## src/rtl/shift_sequencer_if.sv

```systemverilog
// Command/status bundle for shift_sequencer: load/start command side in, register view out.
interface shift_sequencer_if #(
  parameter int WIDTH = 8
);
  localparam int AW = $clog2(WIDTH + 1);

  logic [WIDTH-1:0] D;
  logic             load;
  logic             start;
  logic [AW-1:0]    amt;
  logic             left;
  logic [1:0]       mode;
  logic             sin;
  logic [WIDTH-1:0] Q;
  logic             sout;
  logic             busy;
  logic             done;
  logic [AW-1:0]    remaining;

  modport master (
    output D, load, start, amt, left, mode, sin,
    input  Q, sout, busy, done, remaining
  );

  modport slave (
    input  D, load, start, amt, left, mode, sin,
    output Q, sout, busy, done, remaining
  );
endinterface

```

## src/rtl/shift_sequencer.sv

```systemverilog
// Multi-cycle shift engine: one single-bit shift per clock, selectable fill mode,
// clamped shift count, start/busy/done handshake and last shifted-out bit.
module shift_sequencer #(
  parameter int WIDTH = 8,
  parameter int AW    = $clog2(WIDTH + 1)
) (
  input  logic              i_clock,
  input  logic              i_clear,
  shift_sequencer_if.slave  io
);

  typedef enum logic [1:0] {
    S_IDLE  = 2'd0,
    S_SHIFT = 2'd1,
    S_DONE  = 2'd2
  } state_t;

  localparam logic [1:0] MODE_LOGIC  = 2'b00;
  localparam logic [1:0] MODE_SERIAL = 2'b01;
  localparam logic [1:0] MODE_ROTATE = 2'b10;
  localparam logic [1:0] MODE_ARITH  = 2'b11;

  state_t           r_state, w_state_nxt;
  logic [WIDTH-1:0] r_q, w_q_nxt;
  logic             r_sout, w_sout_nxt;
  logic [AW-1:0]    r_rem, w_rem_nxt;
  logic             r_left, w_left_nxt;
  logic [1:0]       r_mode, w_mode_nxt;
  logic             r_busy;
  logic             r_done;

  logic [AW-1:0]    w_amt_clamp;
  logic [WIDTH-1:0] w_shifted;
  logic             w_out_bit;
  logic             w_fill;

  assign w_amt_clamp = (io.amt > AW'(WIDTH)) ? AW'(WIDTH) : io.amt;

  // One-bit shift of the current register using the direction/mode latched at start.
  always_comb begin
    w_fill    = 1'b0;
    w_out_bit = 1'b0;
    w_shifted = r_q;
    if (r_left) begin
      w_out_bit = r_q[WIDTH-1];
      case (r_mode)
        MODE_SERIAL: w_fill = io.sin;
        MODE_ROTATE: w_fill = r_q[WIDTH-1];
        default:     w_fill = 1'b0;
      endcase
      w_shifted = {r_q[WIDTH-2:0], w_fill};
    end else begin
      w_out_bit = r_q[0];
      case (r_mode)
        MODE_SERIAL: w_fill = io.sin;
        MODE_ROTATE: w_fill = r_q[0];
        MODE_ARITH:  w_fill = r_q[WIDTH-1];
        default:     w_fill = 1'b0;
      endcase
      w_shifted = {w_fill, r_q[WIDTH-1:1]};
    end
  end

  always_comb begin
    w_state_nxt = r_state;
    w_q_nxt     = r_q;
    w_sout_nxt  = r_sout;
    w_rem_nxt   = r_rem;
    w_left_nxt  = r_left;
    w_mode_nxt  = r_mode;
    case (r_state)
      S_SHIFT: begin
        w_q_nxt    = w_shifted;
        w_sout_nxt = w_out_bit;
        w_rem_nxt  = r_rem - AW'(1);
        if (r_rem == AW'(1)) w_state_nxt = S_DONE;
      end
      default: begin
        // IDLE and DONE take commands the same way, so a new start can follow done directly.
        if (io.load) w_q_nxt = io.D;
        if (io.start) begin
          w_left_nxt  = io.left;
          w_mode_nxt  = io.mode;
          w_rem_nxt   = w_amt_clamp;
          w_state_nxt = (w_amt_clamp != '0) ? S_SHIFT : S_DONE;
        end else begin
          w_state_nxt = S_IDLE;
        end
      end
    endcase
  end

  always_ff @(posedge i_clock) begin
    if (i_clear) begin
      r_state <= S_IDLE;
      r_q     <= '0;
      r_sout  <= 1'b0;
      r_rem   <= '0;
      r_left  <= 1'b0;
      r_mode  <= MODE_LOGIC;
      r_busy  <= 1'b0;
      r_done  <= 1'b0;
    end else begin
      r_state <= w_state_nxt;
      r_q     <= w_q_nxt;
      r_sout  <= w_sout_nxt;
      r_rem   <= w_rem_nxt;
      r_left  <= w_left_nxt;
      r_mode  <= w_mode_nxt;
      r_busy  <= (w_state_nxt == S_SHIFT);
      r_done  <= (w_state_nxt == S_DONE);
    end
  end

  assign io.Q         = r_q;
  assign io.sout      = r_sout;
  assign io.busy      = r_busy;
  assign io.done      = r_done;
  assign io.remaining = r_rem;

endmodule

```

## src/flat_wrapper.sv

```systemverilog
// flat-port wrapper written by rule: the top's interface ports become plain ports
module shift_sequencer_flat 
#(
  parameter int WIDTH = 8,
  parameter int AW    = $clog2(WIDTH + 1)
)
  (i_clock, i_clear, io_D, io_load, io_start, io_amt, io_left, io_mode, io_sin, io_Q, io_sout, io_busy, io_done, io_remaining);
  shift_sequencer_if #(.WIDTH(WIDTH)) io_i ();
  input  logic i_clock;
  input  logic i_clear;
  input wire logic [$bits(io_i.D)-1:0] io_D;
  input wire logic [$bits(io_i.load)-1:0] io_load;
  input wire logic [$bits(io_i.start)-1:0] io_start;
  input wire logic [$bits(io_i.amt)-1:0] io_amt;
  input wire logic [$bits(io_i.left)-1:0] io_left;
  input wire logic [$bits(io_i.mode)-1:0] io_mode;
  input wire logic [$bits(io_i.sin)-1:0] io_sin;
  output wire logic [$bits(io_i.Q)-1:0] io_Q;
  output wire logic [$bits(io_i.sout)-1:0] io_sout;
  output wire logic [$bits(io_i.busy)-1:0] io_busy;
  output wire logic [$bits(io_i.done)-1:0] io_done;
  output wire logic [$bits(io_i.remaining)-1:0] io_remaining;
  assign io_i.D = io_D;
  assign io_i.load = io_load;
  assign io_i.start = io_start;
  assign io_i.amt = io_amt;
  assign io_i.left = io_left;
  assign io_i.mode = io_mode;
  assign io_i.sin = io_sin;
  assign io_Q = io_i.Q;
  assign io_sout = io_i.sout;
  assign io_busy = io_i.busy;
  assign io_done = io_i.done;
  assign io_remaining = io_i.remaining;
  shift_sequencer #(.WIDTH(WIDTH), .AW(AW)) u_core (.i_clock(i_clock), .i_clear(i_clear), .io(io_i));
endmodule
```

## config.mk

```make
export PLATFORM = ihp-sg13g2
export DESIGN_NAME = shift_sequencer_flat
export DESIGN_NICKNAME = d
export VERILOG_FILES = /design/src/rtl/shift_sequencer_if.sv /design/src/rtl/shift_sequencer.sv /design/src/flat_wrapper.sv
export SDC_FILE = /design/constraint.sdc
export NUM_CORES = 1
export LEC_CHECK = 0
export BUFFER_PORTS_ARGS = -buffer_cell sg13g2_buf_2
export CAP_MARGIN = 0
export CELL_PAD_IN_SITES_DETAIL_PLACEMENT = 0
export CELL_PAD_IN_SITES_GLOBAL_PLACEMENT = 1
export CORE_UTILIZATION = 40
export DETAILED_ROUTE_END_ITERATION = 10
export GPL_ROUTABILITY_DRIVEN = 0
export GPL_TIMING_DRIVEN = 0
export PLACE_DENSITY = 0.83
export RECOVER_POWER = 50
export SYNTH_ARGS = -nofsm -noshare
export SYNTH_HDL_FRONTEND = slang
export SYNTH_SLANG_ARGS = --single-unit
```

## constraint.sdc

```tcl
create_clock -name i_clock -period 2.1 [get_ports i_clock]
set_input_delay 0.21 -clock i_clock [delete_from_list [all_inputs] [get_ports i_clock]]
set_output_delay 0.21 -clock i_clock [all_outputs]
set_load 0.005 [all_outputs]
```

==> metrics, run 1 <==
outcome=finished, final reports clean; Port Buffers=32; Setup Skew=0.0126 ns; post-synthesis sequential area ratio=0.459; crit-path cells=nand2b_2, buf_8, buf_1, buf_1, buf_1, nor2_1, nor3_1; DR vias=965; CP most frequent cell=buf_1; slowest CP cell=dfrbpq_1; Pwr Density=327 nW/um^2; Layout Cells excl Fill=178; Reg clk slew, reported paths=0.05 ns; worst vdd ir=3.35 mV; Achievable Freq=861 MHz; Synth Instances=116; CTS max path bufs=2; Clk Latency, worst-skew pair=0.20 ns; core area=4410 sq um; synthesis-stage register bit count=18; Compound-Gate Fraction of Synth Area=0.0990; GRT overflow=0; multiplexer share of the synthesized area=0.142; post-route ant nets=0; arrival time worst endpoint=1.22 ns; Final Hold Vio Count=0; DRT Metal2 WL=2.20 mm; Tap Cells=0; WL Metal3=1.75 mm; post_cts resized=0; WL/cell=22.6 microns; synth unique cells=27; nets=198; number of global-route vias before repair=1,085; Setup CP Type=reg -> reg; H-Tree Depth=2; post-synthesis xor/xnor area fraction=0; Pre-antenna DRT Iters=4; Final Util=0.546; share of cells above drive strength 1=0.157; Initial Utilization=0.436; initial antenna violation count=0; total track usage=0.0570; Hold/Removal Path Class=in -> reg; WHS=0.163 ns; DIE HEIGHT=104 microns; post-layout minimum cycle time=1.16 ns; Critical Path Source Type=register; final setup fails=0; Clock Tree Root=buf_2; Largest stage delay, worst path=0.20 ns; top routing layer used=Metal4; DIE AREA=10,900 sq um; Rel. slew slack=0.861; RSZ-0062 raised after global routing=no; Sw Share=0.211; first-pass GRT wire length=6.72 mm; P&R area growth vs syn=25.2%; worst slew pin tran=0.349 ns; Pleak=129 nW; Comb pwr share=0.170; drt initial violations=67; TritonCTS buffer count=5; Worst Path Required=2.16 ns; num ports=35; Avg Cell Area, Syn=16.6 sq um; Setup Fix Bufs, Post-CTS=0; CTS sink cnt=18; hold buffers post-CTS=0; combinational family with the most area after synthesis=simple AND/OR/NAND/NOR gates; crit-path max FO=8; Ys Warns=1; Metal4 wire len=65 microns; max-fanout violation count=0; simple-gate share of the synthesized area=0.253; row cnt=17; post-detail-place hpwl=3.19 mm; Netlist Area Pre-Place=1920 sq um; final WL=4.02 mm; Worst setup EP type=register; dpl ws=0.958 ns; Fin Setup TNS=0 ns; Final Cycle Share=0.553; Final WS setup=0.938 ns; Cells after DPL=171; CTS tree=done; max-cap violation count=0; Seq pwr share=0.662; Sw Pwr=0.166 mW; Max Slew Vio Count=0; n_diodes=0; Internal=0.621 mW; chip width=104 microns; Residual DRC=0; Avg Vias per Cell=5.42; largest net degree at the start of global routing=9; Clk network pwr share=0.169
-- worst max-delay path: cells and delay by family, from the launching register on --
kind,cells,cell delay (ns)
DFF,1,0.20
and+or+nand+nor,3,0.28
buffers and inverters,4,0.55
-- final cells by class --
cell class | instances | area [sq um]
buffer | 7 | 78.0
fill | 283 | 2000
timing repair buffer | 38 | 307
clock buffer | 5 | 45.4
tie | 18 | 131
sequential | 18 | 882
inverter | 1 | 5.44
multi-input combinational | 89 | 949
clock inverter | 2 | 10.9
-- logic make-up (layout without fill, tap and decap cells) --
logic type / count (synthesis) / count (layout)
AO/OA/AOI/OAI: 18 / 18
other: 1 / 18
multiplexers: 15 / 15
flip-flops: 18 / 18
AND/OR/NAND/NOR: 56 / 56
buffers and inverters: 8 / 53
-- cells in the mapped netlist (all sizes together) --
library cell | n | area (sq um)
a21o | 2 | 25.4
a21oi | 9 | 87.1
a221oi | 2 | 29.0
a22oi | 2 | 21.7
and2 | 3 | 27.2
buf | 7 | 79.8
dfrbpq | 18 | 882
inv | 1 | 5.44
mux2 | 15 | 272
nand2 | 9 | 65.3
nand2b | 2 | 23.6
nand3 | 3 | 27.2
nand3b | 3 | 38.1
nand4 | 1 | 10.9
nor2 | 18 | 131
nor2b | 4 | 36.3
nor3 | 9 | 81.6
nor4 | 2 | 21.8
o21ai | 3 | 27.2
or2 | 1 | 9.07
or4 | 1 | 14.5
tiehi | 1 | 7.26
-- registers in the layout (all words and copies together) (netlist names) --
| register | flops |
|---|---|
| u_core.io.Q | 8 |
| u_core.r_state | 1 |
| u_core.r_mode | 2 |
| u_core.io.sout | 1 |
| u_core.r_left | 1 |
| u_core.io.remaining | 4 |
| u_core.io.busy | 1 |
-- power by group through the flow --
stage / sequential (mW) / combinational (mW) / clock (mW)
6_report: 0.521 / 0.134 / 0.133
5_1_grt: 0.524 / 0.151 / 0.154
4_1_cts: 0.522 / 0.140 / 0.137
3_5_place_dp: 0.530 / 0.139 / 0
3_3_place_gp: 0.529 / 0.135 / 0
2_1_floorplan: 0.524 / 0.0880 / 0
-- stage by stage --
step,area [sq um],power [mW]
finish,2410,0.788
global route,2410,0.830
CTS,2440,0.799
detailed placement,2380,0.670
global placement,2340,0.664
floorplan,2050,0.612
-- layout by cell type (no fill, tap or decap) --
cell	netlist	routed
a21o_1	2	2
a21oi_1	8	8
a21oi_2	1	1
a221oi_1	2	2
a22oi_1	2	2
and2_1	3	3
buf_1	2	24
buf_2	3	24
buf_4	1	1
buf_8	1	1
dfrbpq_1	18	18
inv_1	1	3
mux2_1	15	15
nand2_1	9	9
nand2b_1	1	1
nand2b_2	1	1
nand3_1	3	3
nand3b_1	3	3
nand4_1	1	1
nor2_1	18	18
nor2b_1	4	4
nor3_1	9	9
nor4_1	2	2
o21ai_1	3	3
or2_1	1	1
or4_1	1	1
tiehi	1	18
-- worst paths after layout --
path,startpoint,end,slack [ns],cells past startpoint
min reg2reg,u_core.io.sout,u_core.io.sout,0.32,2
max reg2reg,u_core.r_state[1],u_core.io.Q[1],0.94,7
min,i_clear,u_core.io.Q[2],0.16,2
max,u_core.r_state[1],u_core.io.Q[1],0.94,7
-- routing by layer --
| layer | track usage | vias up |
|---|---|---|
| Metal1 | - | 526 |
| Metal2 | 0.152 | 428 |
| Metal3 | 0.0848 | 11 |
| Metal4 | 0 | 0 |
| Metal5 | 0 | - |
Note: power is estimated with default switching activity, not from simulation.
==> run 2, diff against run 1 <==
--- a/config.mk
+++ b/config.mk
@@ -5,11 +5,12 @@
 export SDC_FILE = /design/constraint.sdc
 export NUM_CORES = 1
 export LEC_CHECK = 0
+export ABC_AREA = 1
 export BUFFER_PORTS_ARGS = -buffer_cell sg13g2_buf_2
 export CAP_MARGIN = 0
 export CELL_PAD_IN_SITES_DETAIL_PLACEMENT = 0
 export CELL_PAD_IN_SITES_GLOBAL_PLACEMENT = 1
-export CORE_UTILIZATION = 40
+export CORE_UTILIZATION = 39
 export DETAILED_ROUTE_END_ITERATION = 10
 export GPL_ROUTABILITY_DRIVEN = 0
 export GPL_TIMING_DRIVEN = 0
==> constraint.sdc (replaced) <==
create_clock -name i_clock -period 1.1 [get_ports i_clock]
set_input_delay 0.11 -clock i_clock [delete_from_list [all_inputs] [get_ports i_clock]]
set_output_delay 0.11 -clock i_clock [all_outputs]
set_load 0.005 [all_outputs]
==> run 2 against run 1 <==
Effect of this change: combinational power increased by 110%; clock skew is 0.0072 ns lower; cell count up 20%; worst setup slack lost 0.85 ns; design area increased by 7.8%; power is 100% higher; utilization is 1.3 points lower; clock power rose to 2.6 times the previous value; critical endpoint is now u_core.io.Q[0]; largest power group unchanged.
==> metrics, run 2 <==
share of the synthesized area in the top cell type=0.435 (was 0.459); Netlist Area Pre-Place=2030 sq um (was 1920 sq um); share of cells above drive strength 1=0.187 (was 0.157); Tap Cells=0 (unchanged); max-fanout violation count=0 (unchanged); Synth area leaders=dfrbpq_1 (43%), nand2_1 (13%), a21oi_1 (8.5%) (was dfrbpq_1 (46%), mux2_1 (14%), nor2_1 (6.8%)); row cnt=18 (was 17); Avg Vias per Cell=5.31 (was 5.42); slowest CP cell=dfrbpq_1 (unchanged); Final Util=0.533 (was 0.546); Sw Share=0.219 (was 0.211); Metal4 wire len=130 microns (was 65 microns); Worst Path Required=1.18 ns (was 2.16 ns); most common cell after layout, fill and taps aside=nand2_1; H-Tree Depth=2 (unchanged); Rel. slew slack=0.913 (was 0.861); Reg clk slew, reported paths=0.04 ns (was 0.05 ns); count leader, synth=nand2_1; worst vdd ir=7.64 mV (was 3.35 mV); Final Cycle Share=0.922 (was 0.553); WL Metal3=2.06 mm (was 1.75 mm); crit-path max FO=8 (unchanged); core area=4870 sq um (was 4410 sq um); CTS sink cnt=18 (unchanged); Pwr Density=621 nW/um^2 (was 327 nW/um^2); Critical Path Source Type=register (unchanged); Pre-antenna DRT Iters=4 (unchanged); Synth Instances=149 (was 116); Top FF cell, synth=dfrbpq_1 (unchanged); post-synthesis sequential area ratio=0.435 (was 0.459); Sw Pwr=0.353 mW (was 0.166 mW); Pleak=152 nW (was 129 nW); Hold/Removal Path Class=in -> reg (unchanged); Port Buffers=34 (was 32); Final Hold Vio Count=0 (unchanged); DIE AREA=11,500 sq um (was 10,900 sq um); Ys Warns=1 (unchanged); GRT overflow=0 (unchanged); Internal=1.26 mW (was 0.621 mW); outcome=finished, final reports clean (unchanged); initial antenna violation count=0 (unchanged); arrival time worst endpoint=1.09 ns (was 1.22 ns); Residual DRC=0 (unchanged); largest net degree at the start of global routing=9 (unchanged); Fin Setup TNS=0 ns (unchanged); post-layout minimum cycle time=1.01 ns (was 1.16 ns); RSZ-0062 raised after global routing=no (unchanged); Setup Fix Bufs, Post-CTS=0 (unchanged); DR vias=1,136 (was 965); Largest stage delay, worst path=0.19 ns (was 0.20 ns); synthesis-stage register bit count=18 (unchanged); CTS tree=done (unchanged); final setup fails=0 (unchanged); post-route ant nets=0 (unchanged); max reg flops=8 (unchanged); Design Area, Final=2590 sq um (was 2410 sq um); Achievable Freq=986 MHz (was 861 MHz); first-pass GRT wire length=7.20 mm (was 6.72 mm); total track usage=0.0593 (was 0.0570); Clock Tree Root=buf_4 (was buf_2); DRT Metal2 WL=2.38 mm (was 2.20 mm); Setup CP Type=reg -> reg (unchanged); final WL=4.57 mm (was 4.02 mm); CTS max path bufs=2 (unchanged); post-detail-place hpwl=3.56 mm (was 3.19 mm); Fillers=294 (was 283); Clk network pwr share=0.211 (was 0.169); Initial Utilization=0.417 (was 0.436); num ports=35 (unchanged); drt initial violations=129 (was 67); hold buffers post-CTS=0 (unchanged); P&R area growth vs syn=27.9% (was 25.2%); synth unique cells=24 (was 27); Layout Cells excl Fill=214 (was 178); Clk Latency, worst-skew pair=0.19 ns (was 0.20 ns); max-cap violation count=0 (unchanged); Cells after DPL=207 (was 171); Max Slew Vio Count=0 (unchanged); DIE HEIGHT=107 microns (was 104 microns); largest area contributor in the netlist=dfrbpq_1 (unchanged); Setup Skew=0.00540 ns (was 0.0126 ns); worst slew pin tran=0.217 ns (was 0.349 ns); most frequent cells after synthesis=nand2_1 (36), a21oi_1 (19), dfrbpq_1 (18), nor2_1 (12), o21ai_1 (11) (was dfrbpq_1 (18), nor2_1 (18), mux2_1 (15), nand2_1 (9), nor3_1 (9)); Avg Cell Area, Syn=13.6 sq um (was 16.6 sq um); chip width=107 microns (was 104 microns); commonest non-fill, non-tap cells in the layout=nand2_1 (36), buf_2 (23), a21oi_1 (19), dfrbpq_1 (18), tiehi (18) (was buf_1 (24), buf_2 (24), nor2_1 (18), dfrbpq_1 (18), tiehi (18)); n_diodes=0 (unchanged); TritonCTS buffer count=5 (unchanged); Seq pwr share=0.617 (was 0.662); nets=234 (was 198); Comb pwr share=0.173 (was 0.170); CP most frequent cell=nand2_1 (was buf_1); Worst setup EP type=register (unchanged); WL/cell=21.4 microns (was 22.6 microns); number of global-route vias before repair=1,150 (was 1,085); dpl cell area=2510 sq um (was 2380 sq um); crit-path cells=buf_8, buf_4, inv_1, buf_8, buf_4, nand2_1, nand2_1, nor2_1, nand2_1, nand2_1, a21oi_1 (was nand2b_2, buf_8, buf_1, buf_1, buf_1, nor2_1, nor3_1)
-- run 2: changes by cell type in the layout (fill, tap and decap cells not counted), moves of 3 or more --
cell | previous run | this run
a21oi_1 | 8 | 19
buf_1 | 24 | 16
buf_4 | 1 | 9
inv_1 | 3 | 11
mux2_1 | 15 | 0
nand2_1 | 9 | 36
nand3_1 | 3 | 6
nor2_1 | 18 | 12
nor2b_1 | 4 | 8
o21ai_1 | 3 | 11
-- run 2: through the flow --
step	hold WS (ns)	power, mW	setup slack, ns
global route	0.0737	1.69	0.00277
detailed placement	0.281	1.28	-0.107
finish	0.0719	1.61	0.0854
global placement	0.279	1.27	0.134
floorplan	0.163	1.16	0.307
CTS	0.0741	1.62	0.0312
-- run 2: layout make-up --
class,count,area [sq um],area share
multi-input cells,114,974,0.376
flip-flops and latches,18,882,0.340
repair buffers,41,359,0.138
tie cells,18,131,0.0503
plain buffers,5,94.3,0.0364
clock buffers,5,72.6,0.0280
inverters,11,70.8,0.0273
clock inverters,2,10.9,0.00420
-- run 2: power groups by stage --
stage	registers (mW)	logic, mW	clock network (mW)
after global placement	1.00	0.266	0
after floorplan	0.996	0.166	0
after CTS	0.994	0.282	0.348
after global routing	1.00	0.312	0.381
final	0.993	0.278	0.340
after detailed placement	1.00	0.278	0
-- run 2: worst paths after layout --
path                                              from                     end  slack [ns]  depth (start not counted)
worst min-delay path                           i_clear          u_core.io.Q[0]        0.07                          2
worst max register to register           u_core.r_left          u_core.io.Q[0]        0.09                         11
worst min register to register  u_core.io.remaining[3]  u_core.io.remaining[3]        0.32                          2
worst max-delay path                     u_core.r_left          u_core.io.Q[0]        0.09                         11
-- run 2: kinds of logic after synthesis --
logic type,synth area share
XOR/XNOR,0.00716
other,0.00358
flip-flops,0.435
AO/OA/AOI/OAI,0.151
AND/OR/NAND/NOR,0.322
buffers and inverters,0.0814
-- run 2: timing repair --
action	in CTS	in global routing
pin swaps	0	0
setup endpoints to repair	11	9
gates resized for setup	4	4
-- run 2: critical path, delay by kind of cell, from the launching register on --
family          cells  cell delay [ns]
buf+inv             5             0.41
simple gates        5             0.25
flops               1             0.19
compound gates      1             0.05
-- run 2: routing by layer --
metal | vias up | part of all wire | GRT usage
Metal5 | - | 0 | 0
Metal4 | 0 | 0.028 | 0
Metal3 | 21 | 0.45 | 0.0961
Metal2 | 497 | 0.52 | 0.147
Metal1 | 618 | - | -
==> run 3, diff against run 2 <==
--- a/config.mk
+++ b/config.mk
@@ -14,7 +14,7 @@
 export DETAILED_ROUTE_END_ITERATION = 10
 export GPL_ROUTABILITY_DRIVEN = 0
 export GPL_TIMING_DRIVEN = 0
-export PLACE_DENSITY = 0.83
+export PLACE_DENSITY_LB_ADDON = 0.25
 export RECOVER_POWER = 50
 export SYNTH_ARGS = -nofsm -noshare
 export SYNTH_HDL_FRONTEND = slang
==> run 3 against run 2 <==
Effect of this change: die area did not move; highest routed layer unchanged; hold slack better by 0.013 ns; first-iteration DRC count is 50% lower; clock skew is 0.0024 ns lower; worst setup slack better by 0.032 ns; clock power fell by 3%; power is 0.21% lower; wire length grew 1.2%.
==> metrics, run 3 (synthesized netlist as in run 2, its figures left out) <==
nets=235 (was 234); DIE AREA=11,500 sq um (unchanged); drt initial violations=65 (was 129); share of cells above drive strength 1=0.191 (was 0.187); worst slew pin tran=0.208 ns (was 0.217 ns); Rel. slew slack=0.917 (was 0.913); row cnt=18 (unchanged); Fin Setup TNS=0 ns (unchanged); CTS max path bufs=2 (unchanged); largest net degree at the start of global routing=9 (unchanged); Hold/Removal Path Class=in -> reg (unchanged); Initial Utilization=0.417 (unchanged); worst reg2reg startpoint=u_core.io.busy (was u_core.r_left); DIE HEIGHT=107 microns (unchanged); Pleak=148 nW (was 152 nW); max-fanout violation count=0 (unchanged); Cells after DPL=207 (unchanged); Pre-antenna DRT Iters=4 (unchanged); commonest non-fill, non-tap cells in the layout=nand2_1 (36), buf_2 (23), a21oi_1 (19), dfrbpq_1 (18), tiehi (18) (unchanged); P&R area growth vs syn=28.8% (was 27.9%); WL/cell=21.5 microns (was 21.4 microns); Clk network pwr share=0.204 (was 0.211); Worst setup EP type=register (unchanged); Min-Delay Path Depth=2 (unchanged); Max Slew Vio Count=0 (unchanged); num ports=35 (unchanged); TritonCTS buffer count=5 (unchanged); WL Metal3=2.11 mm (was 2.06 mm); Critical Path Source Type=register (unchanged); initial antenna violation count=0 (unchanged); Final Hold Vio Count=0 (unchanged); first-pass GRT wire length=7.52 mm (was 7.20 mm); WHS=0.0846 ns (was 0.0719 ns); Worst Hold Launch=i_clear (unchanged); crit-path cells=inv_4, nor2_2, buf_8, buf_8, buf_2, nor2b_1, nor3_1, nor2_1 (was buf_8, buf_4, inv_1, buf_8, buf_4, nand2_1, nand2_1, nor2_1, nand2_1, nand2_1, a21oi_1); Reg clk slew, reported paths=0.04 ns (about the same); R2R cell count=8 (was 11); max-cap violation count=0 (unchanged); Min-Delay Endpoint=u_core.io.remaining[3] (was u_core.io.Q[0]); outcome=finished, final reports clean (unchanged); worst vdd ir=3.83 mV (was 7.64 mV); Final WS setup=0.117 ns (was 0.0854 ns); Clock Tree Root=buf_4 (unchanged); CP most frequent cell=buf_8 (was nand2_1); Achievable Freq=1020 MHz (was 986 MHz); H-Tree Depth=2 (unchanged); post-route ant nets=0 (unchanged); final setup fails=0 (unchanged); Metal4 wire len=213 microns (was 130 microns); Tap Cells=0 (unchanged); max reg flops=8 (unchanged); DRT Metal2 WL=2.30 mm (was 2.38 mm); RSZ-0062 raised after global routing=no (unchanged); FF-to-FF End=u_core.io.Q[6] (was u_core.io.Q[0]); Sw Share=0.215 (was 0.219); n_diodes=0 (unchanged); Pwr Density=615 nW/um^2 (was 621 nW/um^2); Sw Pwr=0.345 mW (was 0.353 mW); Seq pwr share=0.618 (was 0.617); Avg Vias per Cell=5.18 (was 5.31); Reg2Reg Setup Slack=0.12 ns (was 0.09 ns); arrival time worst endpoint=1.06 ns (was 1.09 ns); chip width=107 microns (unchanged); most common cell after layout, fill and taps aside=nand2_1 (unchanged); Setup Skew=0.00304 ns (was 0.00540 ns); Setup CP Type=reg -> reg (unchanged); post-detail-place hpwl=3.74 mm (was 3.56 mm); crit-path max FO=8 (unchanged); Layout Cells excl Fill=215 (was 214); final WL=4.62 mm (was 4.57 mm); slowest CP cell=dfrbpq_1 (unchanged); CTS tree=done (unchanged); Final Cycle Share=0.893 (was 0.922); DR vias=1,114 (was 1,136); post-layout minimum cycle time=0.983 ns (was 1.01 ns); Largest stage delay, worst path=0.22 ns (was 0.19 ns); CTS sink cnt=18 (unchanged); Comb pwr share=0.178 (was 0.173); Final Util=0.537 (was 0.533); Internal=1.26 mW (about the same); Clk Latency, worst-skew pair=0.19 ns (about the same); total track usage=0.0620 (was 0.0593); number of global-route vias before repair=1,183 (was 1,150); GRT overflow=0 (unchanged); Port Buffers=34 (unchanged); dpl ws=-0.149 ns (was -0.107 ns); Worst Path Required=1.17 ns (was 1.18 ns); Residual DRC=0 (unchanged); core area=4870 sq um (unchanged)
==> run 3: cell count changes in the layout (fill, tap and decap cells not counted), sizes merged <==
cell and delta:
buf +1
==> run 3: through the flow <==
step           power [mW]  instance area, sq um
6_report             1.61                  2610
5_1_grt              1.69                  2610
4_1_cts              1.62                  2600
3_5_place_dp         1.29                  2510
3_3_place_gp         1.27                  2460
2_1_floorplan        1.16                  2150
==> run 3: worst max-delay path: cells and delay by family, from the launching register on <==
| kind | cells | cell delay, ns |
|---|---|---|
| and+or+nand+nor | 4 | 0.32 |
| DFF | 1 | 0.22 |
| buffers and inverters | 4 | 0.34 |
==> run 3: final cells by class <==
cell class	instances	area (sq um)
tie	18	131
buffer	5	94.3
inverter	11	72.6
clock inverter	2	10.9
fill	310	2250
timing repair buffer	42	376
multi-input combinational	114	974
sequential	18	882
clock buffer	5	72.6
==> run 3: worst max-delay path by stage <==
stage | to | slack (ns) | startpoint | cells past startpoint
2_1_floorplan | u_core.io.Q[1] | 0.31 | u_core.io.busy | 6
3_3_place_gp | u_core.io.Q[6] | 0.14 | u_core.io.busy | 5
3_5_place_dp | u_core.io.Q[6] | -0.15 | u_core.io.busy | 8
4_1_cts | u_core.io.Q[6] | 0.0009 | u_core.io.busy | 8
5_1_grt | u_core.io.Q[7] | 0.02 | u_core.io.busy | 7
6_report | u_core.io.Q[6] | 0.12 | u_core.io.busy | 8
==> run 3: layer usage <==
layer	GRT usage	share of wire	vias up
Metal1	-	-	620
Metal2	0.158	0.50	463
Metal3	0.0974	0.46	31
Metal4	0	0.046	0
Metal5	0	0	-
==> run 3: power by group through the flow <==
| stage | Sequential [mW] | Clock (mW) | Combinational (mW) |
|---|---|---|---|
| 2_1_floorplan | 0.996 | 0 | 0.166 |
| 3_3_place_gp | 1.00 | 0 | 0.267 |
| 3_5_place_dp | 1.00 | 0 | 0.282 |
| 4_1_cts | 0.994 | 0.340 | 0.286 |
| 5_1_grt | 1.00 | 0.369 | 0.324 |
| 6_report | 0.993 | 0.329 | 0.285 |
==> run 3: timing repair <==
item | 4_1_cts | 5_1_grt
resized for setup | 4 | 7
endpoints found under the setup margin | 11 | 10
hold buffers | 0 | 0
pin swaps | 0 | 1
setup buffers | 0 | 1
